===== src/rtl/vector_group_writer.sv =====
// Write-side vector buffer filler: accepts a valid/ready element stream, writes it to RAM
// at sequential addresses and reports group/buffer completion. Optional macro: VGW_CIRCULAR_EN.
module vector_group_writer #(
    parameter int DIM    = 4,
    parameter int MAX    = 8,
    parameter int DATA_W = 8,
    parameter int ADDR_W = 3
) (
    input  logic              clock,
    input  logic              reset,
    input  logic [DATA_W-1:0] data_in,
    input  logic              valid_in,
    output logic              ready_out,
    input  logic              release_pulse,  // "release" is a reserved word in SystemVerilog
    output logic              wr_en,
    output logic [ADDR_W-1:0] wr_addr,
    output logic [DATA_W-1:0] wr_data,
    output logic              group_done,
    output logic [ADDR_W-1:0] group_count,
    output logic              buffer_full
);

    localparam int ELEM_W = (DIM > 1) ? $clog2(DIM) : 1;
    localparam logic [ELEM_W-1:0] ELEM_LAST = ELEM_W'(DIM - 1);
    localparam logic [ADDR_W-1:0] ADDR_LAST = ADDR_W'(MAX - 1);

    logic [ADDR_W-1:0] addr_reg, addr_next;
    logic [ELEM_W-1:0] elem_reg, elem_next;
    logic              wr_en_reg, wr_en_next;
    logic [ADDR_W-1:0] wr_addr_reg, wr_addr_next;
    logic [DATA_W-1:0] wr_data_reg, wr_data_next;
    logic              group_done_reg, group_done_next;
    logic [ADDR_W-1:0] group_count_reg, group_count_next;
    logic              buffer_full_reg, buffer_full_next;
    logic              beat;

`ifndef VGW_CIRCULAR_EN
    typedef enum logic {
        FILL = 1'b0,
        FULL = 1'b1
    } state_t;

    state_t state_reg, state_next;

    assign ready_out = (state_reg == FILL);

    always_ff @(posedge clock or negedge reset) begin
        if (!reset) begin
            state_reg <= FILL;
        end else begin
            state_reg <= state_next;
        end
    end
`else
    logic unused_release;

    // Circular mode never stalls; the reader handshake is not needed.
    assign ready_out      = 1'b1;
    assign unused_release = release_pulse;
`endif

    assign beat = valid_in & ready_out;

    always_comb begin
        addr_next        = addr_reg;
        elem_next        = elem_reg;
        wr_en_next       = 1'b0;
        wr_addr_next     = wr_addr_reg;
        wr_data_next     = wr_data_reg;
        group_done_next  = 1'b0;
        group_count_next = group_count_reg;
`ifndef VGW_CIRCULAR_EN
        state_next       = state_reg;
        buffer_full_next = buffer_full_reg;
`else
        buffer_full_next = 1'b0;
`endif

        if (beat) begin
            wr_en_next   = 1'b1;
            wr_addr_next = addr_reg;
            wr_data_next = data_in;

            if (elem_reg == ELEM_LAST) begin
                elem_next        = '0;
                group_done_next  = 1'b1;
                group_count_next = group_count_reg + ADDR_W'(1);
            end else begin
                elem_next = elem_reg + ELEM_W'(1);
            end

            if (addr_reg == ADDR_LAST) begin
                addr_next        = '0;
                buffer_full_next = 1'b1;
`ifndef VGW_CIRCULAR_EN
                state_next       = FULL;
`else
                // A new fill starts immediately, so completed groups restart from zero.
                group_count_next = '0;
`endif
            end else begin
                addr_next = addr_reg + ADDR_W'(1);
            end
        end
`ifndef VGW_CIRCULAR_EN
        else if (state_reg == FULL && release_pulse) begin
            state_next       = FILL;
            buffer_full_next = 1'b0;
            group_count_next = '0;
        end
`endif
    end

    always_ff @(posedge clock or negedge reset) begin
        if (!reset) begin
            addr_reg        <= '0;
            elem_reg        <= '0;
            wr_en_reg       <= 1'b0;
            wr_addr_reg     <= '0;
            wr_data_reg     <= '0;
            group_done_reg  <= 1'b0;
            group_count_reg <= '0;
            buffer_full_reg <= 1'b0;
        end else begin
            addr_reg        <= addr_next;
            elem_reg        <= elem_next;
            wr_en_reg       <= wr_en_next;
            wr_addr_reg     <= wr_addr_next;
            wr_data_reg     <= wr_data_next;
            group_done_reg  <= group_done_next;
            group_count_reg <= group_count_next;
            buffer_full_reg <= buffer_full_next;
        end
    end

    assign wr_en       = wr_en_reg;
    assign wr_addr     = wr_addr_reg;
    assign wr_data     = wr_data_reg;
    assign group_done  = group_done_reg;
    assign group_count = group_count_reg;
    assign buffer_full = buffer_full_reg;

endmodule


===== config.mk =====
export PLATFORM = ihp-sg13g2
export DESIGN_NAME = vector_group_writer
export DESIGN_NICKNAME = d
export VERILOG_FILES = /design/src/rtl/vector_group_writer.sv
export SDC_FILE = /design/constraint.sdc
export NUM_CORES = 1
export LEC_CHECK = 0
export ABC_AREA = 1
export BUFFER_PORTS_ARGS = -buffer_cell sg13g2_buf_2
export CAP_MARGIN = 30
export CORE_AREA = 35 35 98 101
export CTS_CLUSTER_DIAMETER = 40
export DETAILED_ROUTE_END_ITERATION = 10
export DIE_AREA = 0 0 133 136
export PLACE_DENSITY = 0.72
export SYNTH_ARGS = -nofsm -noshare
export SYNTH_HDL_FRONTEND = slang
export SYNTH_SLANG_ARGS = --single-unit

===== constraint.sdc =====
create_clock -name clock -period 0.8 [get_ports clock]
set_clock_uncertainty 0.05 [all_clocks]
set_input_delay 0.12 -clock clock [delete_from_list [all_inputs] [get_ports clock]]
set_output_delay 0.12 -clock clock [all_outputs]
set_load 0.005 [all_outputs]

### Word-level counts from Yosys, hierarchy flattened

Cells that the tools add are included.

| word-level totals | value |
|---|---|
| logic and storage cells | 32 |
| register bits | 22 |
| output and inout port bits | 18 |

| cells by class | value |
|---|---|
| equality and inequality tests | 4 |
| muxes and demuxes | 11 |
| add/sub/neg operators | 3 |
| bitwise logic cells | 2 |
| reductions and logical operators | 4 |

Operator list:

| operator | number |
|---|---|
| 3-bit 2-to-1 mux | 4 |
| 3-bit by 1-bit adder with 3-bit output (second input constant) | 2 |
| 1-bit 2-to-1 mux | 6 |
| 2-bit by 1-bit inequality test with 1-bit output (second input constant) | 2 |
| 2-bit AND reduction | 2 |
| 3-bit == test (second input constant) | 1 |
| 2-bit by 1-bit adder with 2-bit output (second input constant) | 1 |
| 2-bit == test (second input constant) | 1 |
| 2-bit 2-to-1 mux | 1 |
| 2-bit nonzero test | 1 |
| 1-bit bitwise AND | 1 |
| 1-bit logical AND | 1 |
| 1-bit inverter | 1 |

### Logic depth before layout (Yosys ltp)

Gate-level depths: netlist of the first run.

| depth | value |
|---|---|
| depth in word-level cells | 4 |
| mapped depth | 7 |
| gate-level depth less buffers | 6 |

### Worst setup path after synthesis of the first run

No wires, ideal clock.

| path | value |
|---|---|
| path kind | register to register |
| start point | reg buffer_full (netlist name) |
| end point | reg addr_reg[1] |
| period minus slack after synthesis | 0.735 ns |
| setup time | 0.127 ns |
| stages on the path, launching flop included | 6 |
| slack | 0.065 ns |
| data arrival time | 0.558 ns |
| cells stage by stage | dfrbpq_1 -> nor2_2 -> buf_8 -> buf_16 -> nand3_1 -> o21ai_1 |

RTL lines:

| what | line | text |
|---|---|---|
| end signal, assigned | 125 | `addr_reg <= addr_next;` |
| end, declared | 27 | `logic [ADDR_W-1:0] addr_reg, addr_next;` |

==> impl_summary.log, run 1 <==
[metrics] endpoint kind of the worst setup timing path: flop
[metrics] crit start category: flop
[metrics] Net Switching: 0.783 mW
[metrics] arrival time reported for the critical path endpoint: just over 0.8 ns
[metrics] most frequent standard cell in the layout excluding fill and tap cells: sg13g2_buf_2
[metrics] status: finished, violations left
[metrics] drt first pass iters: 3
[metrics] portion of total power attributed to the clock network: 0.101
[metrics] internal power consumption: 2.67 mW
[metrics] # port buffers: 29
[metrics] Lkg Pwr: 121 nW
[metrics] placed insts: 112
[metrics] failing checks: setup timing
[metrics] highest fanout seen on the critical path: 4
[metrics] maximum achievable frequency: 1240 MHz
[metrics] largest cells by area after synthesis: sg13g2_dfrbpq_1, sg13g2_mux2_1, sg13g2_nand2_1, sg13g2_nand3_1, sg13g2_buf_16
[metrics] combinational power share: 0.260
[metrics] proportion of power drawn by flip-flops and latches: 0.639
[metrics] max-fanout violation count: 0
[metrics] synthesized instance count: between 70 and 80
[metrics] clock tree from TritonCTS: built
[metrics] crit path time final: slightly above 0.8 ns
[metrics] number of distinct library cell variants in the gate-level netlist after synthesis: 19
[metrics] number of nets in the finished design: about 130
[metrics] RSZ-0062 raised after global routing: yes
[metrics] Clock Latency Late Sink: 0.19 ns
[metrics] hold violation total from the final report: 0
[metrics] Clock Sinks: 22
[metrics] area delta synth->final: 23.1%
[metrics] fraction of the yosys area taken by sequential cells: 0.640
[metrics] grt ovf: 0
[metrics] die area: between 0.015 and 0.02 mm²
[metrics] Min-Delay Startpoint: release_pulse
[metrics] Sw Share: 0.227
[metrics] number of global-route vias before repair: 713
[metrics] maximum number of pins on one net before global-route repair: 9
[metrics] Longest Clk Path Bufs: 2
[metrics] Detailed Route Iter0 Violations: 13
[metrics] final setup violation count: 1
[metrics] post-route antenna net violation count: 0
[metrics] I/O pin count: 30
[metrics] amount of wire on Metal3 after detailed routing: around 1800 µm
[metrics] syn_nets: between 80 and 90
[metrics] origin of the critical flop-to-flop path: buffer_full
[metrics] final setup slack of the worst path: -0.00660 ns
[metrics] Post-Place Worst Slack: -0.0110 ns
[metrics] top-area cell type share of the netlist area: 0.640
[metrics] H-tree depth: 2
[metrics] Max IR drop VDD: 11700 µV
[metrics] number of antenna violations at the first check in global routing: 0
[metrics] HP Class: in2reg
[metrics] final instance count without filler cells: 120
[metrics] Core Rows: 16
[metrics] count of pins over their slew limit: 0
[metrics] total length of routed wires: about 3300 µm
[metrics] required time at the endpoint of the critical path: 0.82 ns
[metrics] Synth Register Bits: 22
[metrics] CTS buffer count: 5
[metrics] worst reg-to-reg setup slack: -0.007 ns
[metrics] vertical die dimension: 136 µm
[metrics] share of post-route cells with drive strength above 1: 0.433
[metrics] final estimated routing congestion in global placement: between 0.5 and 0.6
[metrics] Setup Total Neg Slack: -0.00660 ns
[metrics] Metal4 wire length: about 7 µm
[metrics] average routed wire per standard cell: approximately 27 µm
[metrics] DR DRC count: 0
[metrics] count of vias placed by the detailed router: 656
[metrics] starting density of the core: 0.443
[metrics] number of diodes added for antenna fixing: 0
[metrics] via/cell ratio: ~5.5
[metrics] global-route wire length before repair: 4840 µm
[metrics] Metal2 wire length: around 1500 µm
[metrics] tapcell count: 0
[metrics] CTS root buffer: sg13g2_buf_2
[metrics] power density over the cells: approximately 1700 mW/mm²
[metrics] highest-count cells in the layout ignoring fill and taps: sg13g2_buf_2, sg13g2_dfrbpq_1, sg13g2_nand2_1
[metrics] Period Utilization, post-route: 1.01
[metrics] Mean Syn Cell Area: roughly 22 µm²
[metrics] die width: roughly 130 µm
[metrics] overall fraction of global-route tracks in use: 0.0257
[metrics] number of flip-flops under the largest register name: 8
[metrics] register clock-pin slew on the reported worst setup and hold paths: 0.07 ns
[metrics] HPWL reported at the end of detailed placement: ~2800 µm
[metrics] worst setup path class: reg2reg
[metrics] core box area: approximately 0.0038 mm²
[metrics] dominant cell type by area after synthesis: sg13g2_dfrbpq_1
[metrics] number of buffers inserted by hold repair at cts: 0
[metrics] post-synth design cell area: about 0.0017 mm²
[metrics] total of max-cap violations: 0
[metrics] launching element of the worst setup path: buffer_full
[metrics] YS warnings: 1
[metrics] Worst-Margin Slew: 0.210 ns
[metrics] relative slew slack: 0.916
-- power groups by stage --
stage               clock [mW]  combinational (mW)  sequential [mW]
detailed placement           0               0.872             2.23
CTS                      0.367               0.874             2.21
global route             0.406                1.01             2.23
global placement             0               0.858             2.21
floorplan                    0               0.475             2.22
finish                   0.350               0.896             2.20
-- per-layer routing --
| layer | share of wire | vias up | GRT usage |
|---|---|---|---|
| Metal4 | 0.0021 | 0 | 0 |
| Metal1 | - | 351 | - |
| Metal3 | 0.55 | 2 | 0.0485 |
| Metal5 | 0 | - | 0 |
| Metal2 | 0.45 | 303 | 0.0548 |
-- repair_timing --
item                                    in CTS  in global routing
gates cloned                                 0                  0
setup buffers                                0                  1
endpoints found under the setup margin      15                 22
pin swaps                                    0                  3
resized for setup                            1                  7
-- worst max-delay path: stages (launching register included) --
cell and delay, ns:
sg13g2_dfrbpq_2 0.21, sg13g2_nor2_2 0.12, sg13g2_buf_8 0.12, sg13g2_inv_8 0.03
sg13g2_nor2_2 0.06, sg13g2_nand2_1 0.05, sg13g2_o21ai_1 0.04
-- cells in the mapped netlist, drive strengths merged --
library cell,number
nor2b,1
dfrbpq,22
a21o,1
nand2,11
mux2,8
inv,8
a21oi,4
xnor2,1
xor2,2
nor2,8
buf,2
o21ai,2
nand3,6
-- cell type report --
class,count,area (µm²)
Fill cell,213,1730
Multi-Input combinational cell,44,484
Clock inverter,2,10.9
Sequential cell,22,1080
Timing Repair Buffer,39,390
Inverter,8,61.7
Clock buffer,5,45.4
-- cells by family after synthesis --
| logic type | synth area share |
|---|---|
| muxes | 0.0862 |
| DFF | 0.640 |
| buffers and inverters | 0.0765 |
| xor gates and xnor gates | 0.0259 |
| AOI/OAI and AO/OA | 0.0431 |
| and+or+nand+nor | 0.128 |
-- per-stage QoR --
step	instance area, µm²	hold WS, ns	utilization	power (mW)
finish	2070	0.0228	0.545	3.45
CTS	2030	0.0110	0.535	3.45
global route	2070	0.00649	0.545	3.65
global placement	1980	0.212	0.520	3.07
floorplan	1680	0.144	-	2.69
detailed placement	1980	0.226	0.520	3.10
-- worst paths after layout --
check | to | depth (start not counted)
setup reg to reg | buffer_full | 6
setup / recovery | buffer_full | 6
hold / removal | buffer_full | 2
max in group asynchronous | wr_data[3] | 2
min in group asynchronous | addr_reg[1] | 1
hold reg to reg | elem_reg[1] | 2
Note: power is estimated with default switching activity, not from simulation.
==> run 2: changes to the inputs <==
--- a/config.mk
+++ b/config.mk
@@ -14,2 +14,3 @@
 export DIE_AREA = 0 0 133 136
+export MAX_ROUTING_LAYER = Metal4
 export PLACE_DENSITY = 0.72
==> constraint.sdc (replaced) <==
create_clock -name clock -period 0.8 [get_ports clock]
set_clock_uncertainty 0.05 [all_clocks]
set_input_delay 0.04 -clock clock [delete_from_list [all_inputs] [get_ports clock]]
set_output_delay 0.04 -clock clock [all_outputs]
set_load 0.005 [all_outputs]
==> impl_summary.log, run 2 (synthesis gave the netlist of run 1 again) <==
[metrics] vertical die dimension: roughly 140 µm
[metrics] post-route antenna net violation count: 0
[metrics] maximum number of pins on one net before global-route repair: 8
[metrics] Core Rows: 16
[metrics] Finished Cell Area: ~0.0022 mm²
[metrics] DR DRC count: 0
[metrics] Max IR drop VDD: 8100 µV
[metrics] Worst-Margin Slew: ~0.2 ns
[metrics] number of nets in the finished design: roughly 140
[metrics] number of antenna violations at the first check in global routing: 0
[metrics] filler cell count in the final layout: about 200
[metrics] area delta synth->final: 31.5%
[metrics] maximum achievable frequency: ~1200 MHz
[metrics] Period Utilization, post-route: 1.03
[metrics] final estimated routing congestion in global placement: around 0.64
[metrics] worst setup path class: reg2reg
[metrics] via/cell ratio: 5.33
[metrics] hold violation total from the final report: 0
[metrics] status: finished, violations left
[metrics] share of post-route cells with drive strength above 1: 0.371
[metrics] CTS root buffer: sg13g2_buf_2
[metrics] arrival time reported for the critical path endpoint: roughly 0.86 ns
[metrics] HP Class: in2async
[metrics] number of diodes added for antenna fixing: 0
[metrics] worst reg-to-reg setup slack: -0.03 ns
[metrics] overall fraction of global-route tracks in use: 0.0386
[metrics] crit path time final: approximately 0.83 ns
[metrics] critical path's largest stage delay: around 0.20 ns
[metrics] highest fanout seen on the critical path: 7
[metrics] Critical R2R Capture: wr_data[1]
[metrics] relative slew slack: 0.923
[metrics] CTS buffer count: 5
[metrics] die width: about 130 µm
[metrics] origin of the critical flop-to-flop path: buffer_full
[metrics] number of global-route vias before repair: roughly 750
[metrics] Setup Total Neg Slack: -0.0338 ns
[metrics] HPWL reported at the end of detailed placement: roughly 2700 µm
[metrics] Clock Sinks: 22
[metrics] failing checks: setup timing
[metrics] Area after DPL: roughly 0.002 mm²
[metrics] die area: 0.0181 mm²
[metrics] final setup slack of the worst path: -0.0266 ns
[metrics] hold slack: a little under 0.009 ns
[metrics] count of pins over their slew limit: 0
[metrics] highest-count cells in the layout ignoring fill and taps: sg13g2_buf_2, sg13g2_dfrbpq_1, sg13g2_buf_1
[metrics] endpoint kind of the worst setup timing path: flop
[metrics] # port buffers: 29
[metrics] H-tree depth: 2
[metrics] busiest grt layer: Metal2
[metrics] total of max-cap violations: 0
[metrics] R2R cell count: 4
[metrics] RSZ-0062 raised after global routing: yes
[metrics] power density over the cells: about 1600 mW/mm²
[metrics] Metal4 usage: 0
[metrics] total length of routed wires: ~3600 µm
[metrics] CP max stage cell: sg13g2_dfrbpq_2
[metrics] I/O pin count: 30
[metrics] Longest Clk Path Bufs: 2
[metrics] starting density of the core: 0.443
[metrics] Detailed Route Iter0 Violations: 23
[metrics] required time at the endpoint of the critical path: 0.83 ns
[metrics] register clock-pin slew on the reported worst setup and hold paths: 0.07 ns
[metrics] Clock Latency Late Sink: 0.20 ns
[metrics] core box area: 0.00380 mm²
[metrics] Lkg Pwr: about 120 nW
[metrics] grt ovf: 0
[metrics] crit start category: flop
[metrics] max-fanout violation count: 0
[metrics] final instance count without filler cells: 132
[metrics] global routing Metal2 resource utilization: 0.0641
[metrics] final setup violation count: 3
[metrics] drt first pass iters: 4
[metrics] count of vias placed by the detailed router: 704
[metrics] global-route wire length before repair: between 5000 and 6000 µm
[metrics] Post-Place Worst Slack: -0.00657 ns
[metrics] Metal3 track demand over resource: 0.0487
[metrics] average routed wire per standard cell: 27.6 µm
[metrics] clock tree from TritonCTS: built
[metrics] crit-path cells: nor2_2 -> buf_8 -> buf_1 -> mux2_1
[metrics] placed insts: between 100 and 150
[metrics] most frequent standard cell in the layout excluding fill and tap cells: sg13g2_buf_2
[metrics] number of flip-flops under the largest register name: 8
[metrics] tapcell count: 0
[run 2: cell types whose count changed in the layout (fill, tap and decap cells not counted), sizes merged]
cell | previous run | this run
dlygate4sd3 | 0 | 9
buf | 44 | 47
[run 2: metal layers]
layer / vias to the layer above / routed length, µm / share of wire
Metal1: 376 / - / -
Metal2: 320 / 1840 / 0.50
Metal3: 8 / 1790 / 0.49
Metal4: 0 / 18 / 0.0049
Metal5: - / 0 / 0
[run 2: worst max path at each step]
stage	cells past startpoint	to	from
global route	4	wr_data[1]	buffer_full
floorplan	5	addr_reg[1]	buffer_full
detailed placement	3	wr_data[4]	buffer_full
global placement	5	group_count[2]	buffer_full
CTS	5	wr_addr[1]	buffer_full
finish	4	wr_data[1]	buffer_full
[run 2: critical path: cells and delay by family, from the launching register on]
kind / cells / cell delay, ns
buffers and inverters: 2 / 0.20
flip-flops: 1 / 0.20
multiplexers: 1 / 0.15
AND/OR/NAND/NOR: 1 / 0.12
[run 2: area by class of cell]
type / count / area, µm² / share of cell area
repair buffers: 51 / 530 / 0.239
multi-input cells: 44 / 488 / 0.220
clock inverters: 2 / 10.9 / 0.00492
clock buffers: 5 / 45.4 / 0.0205
flip-flops and latches: 22 / 1080 / 0.488
inverters: 8 / 59.9 / 0.0270
[run 2: timing repair]
action / 4_1_cts / 5_1_grt
endpoints found under the setup margin: 9 / 17
resized for setup: 1 / 5
endpoints found under the hold margin: 9 / 0
setup buffers: 2 / 2
hold buffers: 9 / 0
pin swaps: 1 / 3
[run 2: power by group]
group | total [mW] | internal, mW | switching (mW)
Sequential | 2.21 | 2.04 | 0.171
Combinational | 0.913 | 0.498 | 0.415
Clock | 0.362 | 0.133 | 0.229
Total | 3.49 | 2.67 | 0.816
[run 2: per-stage QoR]
stage	util	power (mW)
after global placement	0.518	3.05
after global routing	0.582	3.68
after floorplan	-	2.69
after detailed placement	0.518	3.09
after CTS	0.576	3.49
final	0.582	3.49
